**src/rtl/riscv_register_file.sv**
```systemverilog
`default_nettype none
// ============================================================================
// Module   : riscv_register_file
// Brief    : RV32I 32 x XLEN register file, two combinational read ports,
//            one synchronous write port, built-in post-reset clear sequencer.
//            Optional same-cycle write->read forwarding: REGFILE_BYPASS_EN.
// Revision : 1.0  initial release
// ============================================================================
module riscv_register_file #(
    parameter int XLEN      = 32,
    parameter int REG_COUNT = 32,
    parameter int ADDR_W    = 5
) (
    input  logic              clock,
    input  logic              reset,
    input  logic              write_enable,
    input  logic [ADDR_W-1:0] rs1,
    input  logic [ADDR_W-1:0] rs2,
    input  logic [ADDR_W-1:0] register_write_select,
    input  logic [XLEN-1:0]   register_data_write,
    output logic [XLEN-1:0]   register_data_1,
    output logic [XLEN-1:0]   register_data_2,
    output logic              ready
);

    typedef enum logic [0:0] {
        ST_CLEAR = 1'b0,
        ST_READY = 1'b1
    } state_t;

    localparam logic [ADDR_W:0] c_last_idx = (ADDR_W + 1)'(REG_COUNT - 1);

    state_t            r_state;
    logic [ADDR_W:0]   r_clr_idx;
    logic              r_ready;
    logic [XLEN-1:0]   r_regs [REG_COUNT];

    logic              w_wr_valid;
    logic [XLEN-1:0]   w_rd1;
    logic [XLEN-1:0]   w_rd2;

    assign w_wr_valid = write_enable && (register_write_select != '0);

    // Array contents are deliberately left untouched while reset is held.
    always_ff @(posedge clock) begin
        if (reset) begin
            r_state   <= ST_CLEAR;
            r_clr_idx <= '0;
            r_ready   <= 1'b0;
        end else begin
            case (r_state)
                ST_CLEAR: begin
                    r_regs[r_clr_idx[ADDR_W-1:0]] <= '0;
                    r_clr_idx                     <= r_clr_idx + 1'b1;
                    if (r_clr_idx == c_last_idx) begin
                        r_state <= ST_READY;
                        r_ready <= 1'b1;
                    end
                end
                ST_READY: begin
                    if (w_wr_valid) begin
                        r_regs[register_write_select] <= register_data_write;
                    end
                end
                default: begin
                    r_state <= ST_CLEAR;
                    r_ready <= 1'b0;
                end
            endcase
        end
    end

    always_comb begin
        w_rd1 = '0;
        w_rd2 = '0;
        if (r_state == ST_READY) begin
            if (rs1 != '0) begin
                w_rd1 = r_regs[rs1];
`ifdef REGFILE_BYPASS_EN
                if (w_wr_valid && (register_write_select == rs1)) begin
                    w_rd1 = register_data_write;
                end
`endif
            end
            if (rs2 != '0) begin
                w_rd2 = r_regs[rs2];
`ifdef REGFILE_BYPASS_EN
                if (w_wr_valid && (register_write_select == rs2)) begin
                    w_rd2 = register_data_write;
                end
`endif
            end
        end
    end

    assign register_data_1 = w_rd1;
    assign register_data_2 = w_rd2;
    assign ready           = r_ready;

endmodule
`default_nettype wire
```
**config.mk**
```make
export PLATFORM = asap7
export DESIGN_NAME = riscv_register_file
export DESIGN_NICKNAME = d
export VERILOG_FILES = /design/src/rtl/riscv_register_file.sv
export SDC_FILE = /design/constraint.sdc
export NUM_CORES = 1
export LEC_CHECK = 0
export BUFFER_PORTS_ARGS = -buffer_cell BUFx2_ASAP7_75t_R
export CAP_MARGIN = 20
export CORE_ASPECT_RATIO = 0.7
export CORE_MARGIN = 1
export CORE_UTILIZATION = 30
export CORNER = BC
export DETAILED_ROUTE_END_ITERATION = 12
export HOLD_SLACK_MARGIN = 5.0
export SYNTH_ARGS = -nofsm -noshare
export SYNTH_HDL_FRONTEND = slang
export SYNTH_SLANG_ARGS = --single-unit
```
**constraint.sdc**
```tcl
# times in ps, capacitances in fF
create_clock -name clock -period 870 [get_ports clock]
set_clock_uncertainty 15 [all_clocks]
set_input_delay 130.5 -clock clock [delete_from_list [all_inputs] [get_ports clock]]
set_output_delay 130.5 -clock clock [all_outputs]
set_load 1 [all_outputs]
```
# [Word-level counts from Yosys, hierarchy flattened]
# Memories as Yosys holds them, arrays and structs flattened.
# Cells that the tools add are included.
[totals] input_bits=50 ramBits=1024 wordCells=29 memories=1 ff_bits=8
[op_classes] n_reduce_logical=6 n_bitwise=1 addsub=1 n_mux=16 n_eq_ne=1
[memory_table] name="r_regs" depth=32 word_bits=32 read_ports=2 rd_ports_with_merged_regs=0 write_ports=1 line="36" text="logic [XLEN-1:0] r_regs [REG_COUNT];"
[op_table] cell="2-to-1 mux 32 bit" n=5
[op_table] cell="OR reduction 32 bit" n=1
[op_table] cell="nonzero test 5 bit" n=3
[op_table] cell="2-to-1 mux 1 bit" n=10
[op_table] cell="adder 6 x 1 -> 6 bit, second input constant" n=1
[op_table] cell="equality test 6 x 5 -> 1 bit, second input constant" n=1
[op_table] cell="2-to-1 mux 5 bit" n=1
[op_table] cell="AND reduction 2 bit" n=1
[op_table] cell="logical AND 1 bit" n=1
[op_table] cell="inverter 1 bit" n=1

# [Longest topological paths before layout]
# Gate-level depths: netlist of run 1.
[logic_depth] ltp_word=8 ltp_mapped=11 mapped_depth_nobuf=6

# [Least setup slack after synthesis of run 1]
# Ideal clock, no wire load.
[synth_timing] path_kind="input-to-output" from="input port rs2[0]" to="output port register_data_2[23]" t_arrival_ps=325.7 setup_slack_ps=398.8 path_stages=8 path_cell_list="BUFx2 > BUFx2 > BUFx2 > BUFx2 > OA211x2 > OA33x2 > OA211x2 > OA211x2"
[synth_via] elab_chain_cells=3
[synth_lines] item="start: declaration" line="18" text="input logic [ADDR_W-1:0] rs2,"
[synth_lines] item="memory (32 x 32 bit) / nonzero test 5 bit (equally long branches)"
[synth_lines] item="2-to-1 mux 32 bit *" line="85" text="if (rs2 != '0) begin"
[synth_lines] item="2-to-1 mux 32 bit *" line="76" text="if (r_state == ST_READY) begin"
[synth_lines] item="end: declaration" line="22" text="output logic [XLEN-1:0] register_data_2,"
# Every way passes the cells marked *; elsewhere a longest branch is shown, timed or not.

# [Final worst setup path of run 1]
[layout_timing] from="input port rs1[0]" to="output port register_data_1[22]"
[layout_via] elab_chain_cells=3
[layout_lines] item="start: declaration" line="17" text="input logic [ADDR_W-1:0] rs1,"
[layout_lines] item="memory (32 x 32 bit) / nonzero test 5 bit (equally long branches)"
[layout_lines] item="2-to-1 mux 32 bit *" line="77" text="if (rs1 != '0) begin"
[layout_lines] item="2-to-1 mux 32 bit *" line="76"
[layout_lines] item="end: declaration" line="21" text="output logic [XLEN-1:0] register_data_1,"
# Marked as above.

==> metrics.yaml, run 1 <==
finalSetupViolCount: 0
fin_crit_sh: 0.812
fmax_ghz: 1.42
violations: "slew limit"
track_usage: 0.101
clkSinkCount: 1032
tightest_slew_ps: 346
drc: 0
hold_class: "reg -> reg"
cts_tree: "built"
final_area_sq_um: 878
power_density_nw_per_um2: 5450
critPathMaxFanout: 91
cp-start-kind: "input pin"
viasPerCell: 9.40
grt_max_degree: 110
synth.distinct_cells: 36
period_needed_ps: 706
fin_nets: 6886
ctsHoldBuffers: 0
arrival_ps: 561
required_ps: 725
dr.first_iter.drc_count: 2052
drive_above_1_share: 0.354
syn-num-nets: 7346
irDropWorstVdd_v: 0.00264
dpl_cell_area_sq_um: 849
dr_total_vias: 69335
detail_route.wl_per_cell_microns: 3.78
antenna_cells: 0
end_kind: "output port"
portBuffers: 114
maxSlewHeadroom: -0.0814
syn_inst: 7296
syn_area_sq_um: 874
synthToLayoutAreaGrowth_pct: 0.544
layout_commonest_cell: "NAND2x1"
grt-ovfl-total: 0
p_leak_uw: 0.599
final_cell_mix: "NAND2x1 (1633), DFFHQNx1 (1032), OA211x2 (959)"
routabilityCongestion: 0.585
die_y_microns: 47.1
maxCapViolations: 0
ioPinCount: 115
ys_seq_area_frac: 0.344
final_util: 0.304
clock_latency_ps: 81
routed_wl_microns: 27900
rows: 166
core_region_area_sq_um: 2890
drv_slew: 42
status: "complete, but fails checks"
fin_setup_tns_ps: 0
synth_area_per_cell_sq_um: 0.120
cts_root_buffer: "BUFx16f"
worstSetupPathType: "in -> out"
clockBufferDepth: 3
ctsResizeCount: 0
ys_seq_elements: 1032
die_w_microns: 66.5
grt_pass1_vias: 56096
rsz0062_at_grt: "false"
yosysWarningCount: 1
htreeDepth: 2
dr.pass1.iters: 5
initial_core_util: 0.303
path_clk_slew_ps: 17
cts_setup_buffers: 0
dieArea_sq_um: 3140
hold_ws_ps: 22.5
cts_made_buffers: 51
hold_viol_final: 0
antenna_left: 0
dp_hpwl_microns: 16700
power_uw: 4790
grt_pass1_wl_microns: 38100
-- critical path, stage by stage --
cell and delay, ps:
BUFx8 20, INVx2 127, BUFx3 57, OA211x2 43, OR3x1 21, AO33x2 32
OA21x2 23, BUFx2 19
-- worst paths after layout --
| path | from | endpoint | slack (ps) | cells past startpoint |
|---|---|---|---|---|
| setup / recovery | rs1[0] | register_data_1[22] | 164 | 8 |
| setup reg to reg | r_state | r_regs[6][30] | 391 | 8 |
| hold reg to reg | r_regs[0][19] | r_regs[0][19] | 23 | 1 |
| hold / removal | r_regs[0][19] | r_regs[0][19] | 23 | 1 |
-- stage by stage --
| step | cells | worst slack (ps) |
|---|---|---|
| after CTS | 7377 | 202 |
| after global placement | 7279 | 170 |
| after detailed placement | 7283 | 202 |
| final | 7377 | 164 |
| after floorplan | 7296 | 399 |
| after global routing | 7377 | 165 |
-- metal layers --
| layer | global-route usage | wire length (microns) | vias to the layer above |
|---|---|---|---|
| M7 | 0.000123 | 4 | - |
| M4 | 0.0331 | 4070 | 464 |
| M1 | - | - | 24022 |
| M6 | 0 | 4 | 4 |
| M3 | 0.188 | 12200 | 6154 |
| M2 | 0.263 | 11100 | 38685 |
| M5 | 0.0119 | 537 | 6 |
-- sequential cells by signal, summed over array words and instances (netlist names) --
| name | count |
|---|---|
| r_clr_idx | 6 |
| r_regs | 1024 |
| r_state | 1 |
| ready | 1 |
-- cells in the mapped netlist (all sizes together) --
master / number / area share
AND5: 5 / 0.00067
AO221: 8 / 0.0013
NOR2: 315 / 0.032
OA21: 760 / 0.089
BUF: 754 / 0.072
DFFHQN: 1032 / 0.34
OR5: 2 / 0.00027
AOI221: 2 / 0.00047
NAND2: 1633 / 0.16
NAND3: 6 / 0.0014
OR2: 25 / 0.0025
OA33: 80 / 0.013
AOI21: 14 / 0.0019
AND4: 85 / 0.0099
AND2: 96 / 0.0096
OA211: 959 / 0.13
AO21: 538 / 0.056
AO32: 1 / 0.00013
AO22: 2 / 0.00030
OR4: 27 / 0.0032
INV: 560 / 0.028
OAI22: 5 / 0.00083
AO33: 33 / 0.0055
AND3: 56 / 0.0056
OAI21: 5 / 0.00067
AOI211: 2 / 0.00040
NOR3: 4 / 0.0013
XNOR2: 1 / 0.00018
OR3: 286 / 0.029
-- power by group --
group          internal [uW]  leakage [uW]  switching (uW)
sequential              2050         0.141             171
clock                    963        0.0296             689
combinational            519         0.429             395
-- layout make-up --
class / count / area, sq um
clock inverter: 16 / 1.97
multi-input combinational: 4950 / 486
inverter: 560 / 24.6
clock buffer: 78 / 27.7
fill: 12525 / 2010
sequential: 1032 / 301
tap: 500 / 14.6
timing repair buffer: 241 / 22.5
-- cells by family (layout without fill, tap and decap cells) --
logic type	count (synthesis)	count (layout)	synth area share
compound gates	2409	2409	0.297
xor+xnor	1	1	0.000184
buf+inv	1314	895	0.0997
flops	1032	1032	0.344
simple gates	2540	2540	0.258
(Power assumes the default switching activity.)
==> inputs of run 2 (changes only) <==
- ABC_AREA: not set -> 1
- clock period: 870 -> 600 ps (I/O delays scaled with it)
==> run 2 against run 1 <==
The flow now finishes without violations. Core utilization rose by 0.40 points. Wire length rose by 29%. Area after synthesis rose by 30%. Critical path type is now reg -> reg. Highest routed layer unchanged. Clock-buffer cell count rose by 12.
==> metrics.yaml, run 2 <==
syn-num-nets: 9461
dpl_cell_area_sq_um: 1130
tightest_slew_ps: 319
initial_core_util: 0.301
status: "finished, final reports clean"
dp_hpwl_microns: 23200
top_register: "r_regs"
cp_common_cell: "NAND2x1"
ioPinCount: 115
ys_seq_area_frac: 0.266
holdPathEnd: "r_regs[0][17]"
dieArea_sq_um: 4030
fmax_ghz: 1.99
worstSetupPathType: "reg -> reg"
routabilityCongestion: 0.587
synthFlopType: "DFFHQNx1"
routed_wl_microns: 36100
ctsResizeCount: 0
dr_total_vias: 86342
reg_top3: "r_regs x1024, r_clr_idx x6"
viasPerCell: 8.89
regToRegSetupSlack_ps: 98
slowest_delay_ps: 84
final_area_sq_um: 1160
drv_slew: 0
p_leak_uw: 0.725
grt-ovfl-total: 0
drc: 0
largest_register_ffs: 1024
required_ps: 650
dp_slack_ps: 98.2
cts_made_buffers: 56
grt_pass1_wl_microns: 50300
placed_cells: 9608
clockBufferDepth: 3
cts_tree: "built"
htreeDepth: 2
die_w_microns: 75.4
synth.area.top_cells: "DFFHQNx1 (27%), OAI21x1 (15%), NAND3x1 (14%)"
rows: 190
grt_pass1_vias: 72003
power_uw: 6290
final_cells: 9710
arrival_ps: 552
clkSinkCount: 1032
syn_area_sq_um: 1130
maxSlewHeadroom: 0.00319
layout_setup_ws_ps: 97.9
cts_setup_buffers: 0
synthToLayoutAreaGrowth_pct: 2.50
path_cells: "NOR2x2 -> NAND2x2 -> AOI21x1 -> BUFx6f -> NAND2x1 -> NAND2x1 -> INVx2 -> NOR2x2 -> INVx6 -> BUFx3 -> OAI21x1 -> NAND2x1"
cts_root_buffer: "BUFx16f"
fin_setup_tns_ps: 0
synth_top_area_frac: 0.266
period_needed_ps: 502
synthTopCellsByCount: "OAI21x1 (1464), NAND2x1 (1174), DFFHQNx1 (1032)"
yosys.area.top_type: "DFFHQNx1"
fin_nets: 9145
fillers: 16856
path_clk_slew_ps: 15
final_cell_mix: "OAI21x1 (1464), NAND2x1 (1172), DFFHQNx1 (1032)"
fin_crit_sh: 0.837
antenna_left: 0
rsz0062_at_grt: "false"
worstHoldStart: "r_regs[0][17]"
portBuffers: 114
hold_viol_final: 0
layout_commonest_cell: "OAI21x1"
r2r_start: "r_state"
r2r_cells: 12
whs_path_depth: 1
irDropWorstVdd_v: 0.00304
slowest_stage: "DFFHQNx1"
detail_route.wl_per_cell_microns: 3.71
ys_seq_elements: 1032
die_y_microns: 53.4
synth_area_per_cell_sq_um: 0.120
maxCapViolations: 0
syn_inst: 9411
critPathMaxFanout: 55
grt_max_degree: 76
dr.pass1.iters: 7
synthArstFlopShare: 0
yosysWarningCount: 1
antenna_cells: 0
yosysMostFrequentCell: "OAI21x1"
synth.distinct_cells: 25
worstReg2RegEnd: "r_regs[31][28]"
track_usage: 0.104
drive_above_1_share: 0.159
end_kind: "flop"
clock_latency_ps: 82
power_density_nw_per_um2: 5420
cp-start-kind: "flop"
dr.first_iter.drc_count: 1302
hold_class: "reg -> reg"
core_region_area_sq_um: 3760
finalSetupViolCount: 0
[run 2: cells by family after synthesis]
| kind of cell | Yosys count | synth area share |
|---|---|---|
| AOI/OAI and AO/OA | 3552 | 0.340 |
| buffers and inverters | 2004 | 0.111 |
| DFF | 1032 | 0.266 |
| and+or+nand+nor | 2823 | 0.284 |
[run 2: metrics by stage]
stage | hold slack (ps) | utilization
global route | 21.7 | 0.308
finish | 21.0 | 0.308
global placement | 20.2 | 0.300
detailed placement | 20.4 | 0.300
floorplan | 19.1 | -
CTS | 15.0 | 0.308
[run 2: per-layer routing]
metal | wire (microns) | GRT usage | up-vias
M5 | 518 | 0.00975 | 10
M4 | 5130 | 0.0383 | 413
M1 | - | - | 30406
M7 | 6 | 0 | -
M3 | 16100 | 0.194 | 6503
M2 | 14300 | 0.265 | 49006
M6 | 17 | 0 | 4
[run 2: how the worst max path moves through the flow]
stage / endpoint / slack (ps) / start
5_1_grt: r_regs[31][28] / 86 / r_state
3_3_place_gp: r_regs[31][30] / 95 / reset
2_1_floorplan: register_data_2[24] / 230 / rs2[0]
4_1_cts: r_regs[15][26] / 116 / r_state
6_report: r_regs[31][28] / 98 / r_state
3_5_place_dp: r_regs[27][30] / 98 / reset
[run 2: cell type report]
class,count,area (sq um),area share
inverters,1028,45.3,0.0391
clock inverters,11,2.16,0.00186
flip-flops and latches,1032,301,0.259
repair buffers,602,59.0,0.0508
multi-input cells,6375,708,0.610
clock buffers,90,28.4,0.0245
well taps,572,16.7,0.0144
[run 2: critical path, delay by kind of cell (launching register included)]
kind / cells / cell delay [ps]
AO/OA/AOI/OAI: 2 / 36
buffers and inverters: 4 / 145
flip-flops: 1 / 84
AND/OR/NAND/NOR: 6 / 120
[run 2: report_power, final]
group	internal [uW]	total, uW	switching [uW]
registers	2640	2670	24.9
clock network	1410	2460	1040
logic	400	1160	764
[run 2: what timing repair did]
item | in CTS | in global routing
hold buffers | 1 | 0
endpoints found under the setup margin | 0 | 0
hold endpoints to repair | 1 | 0
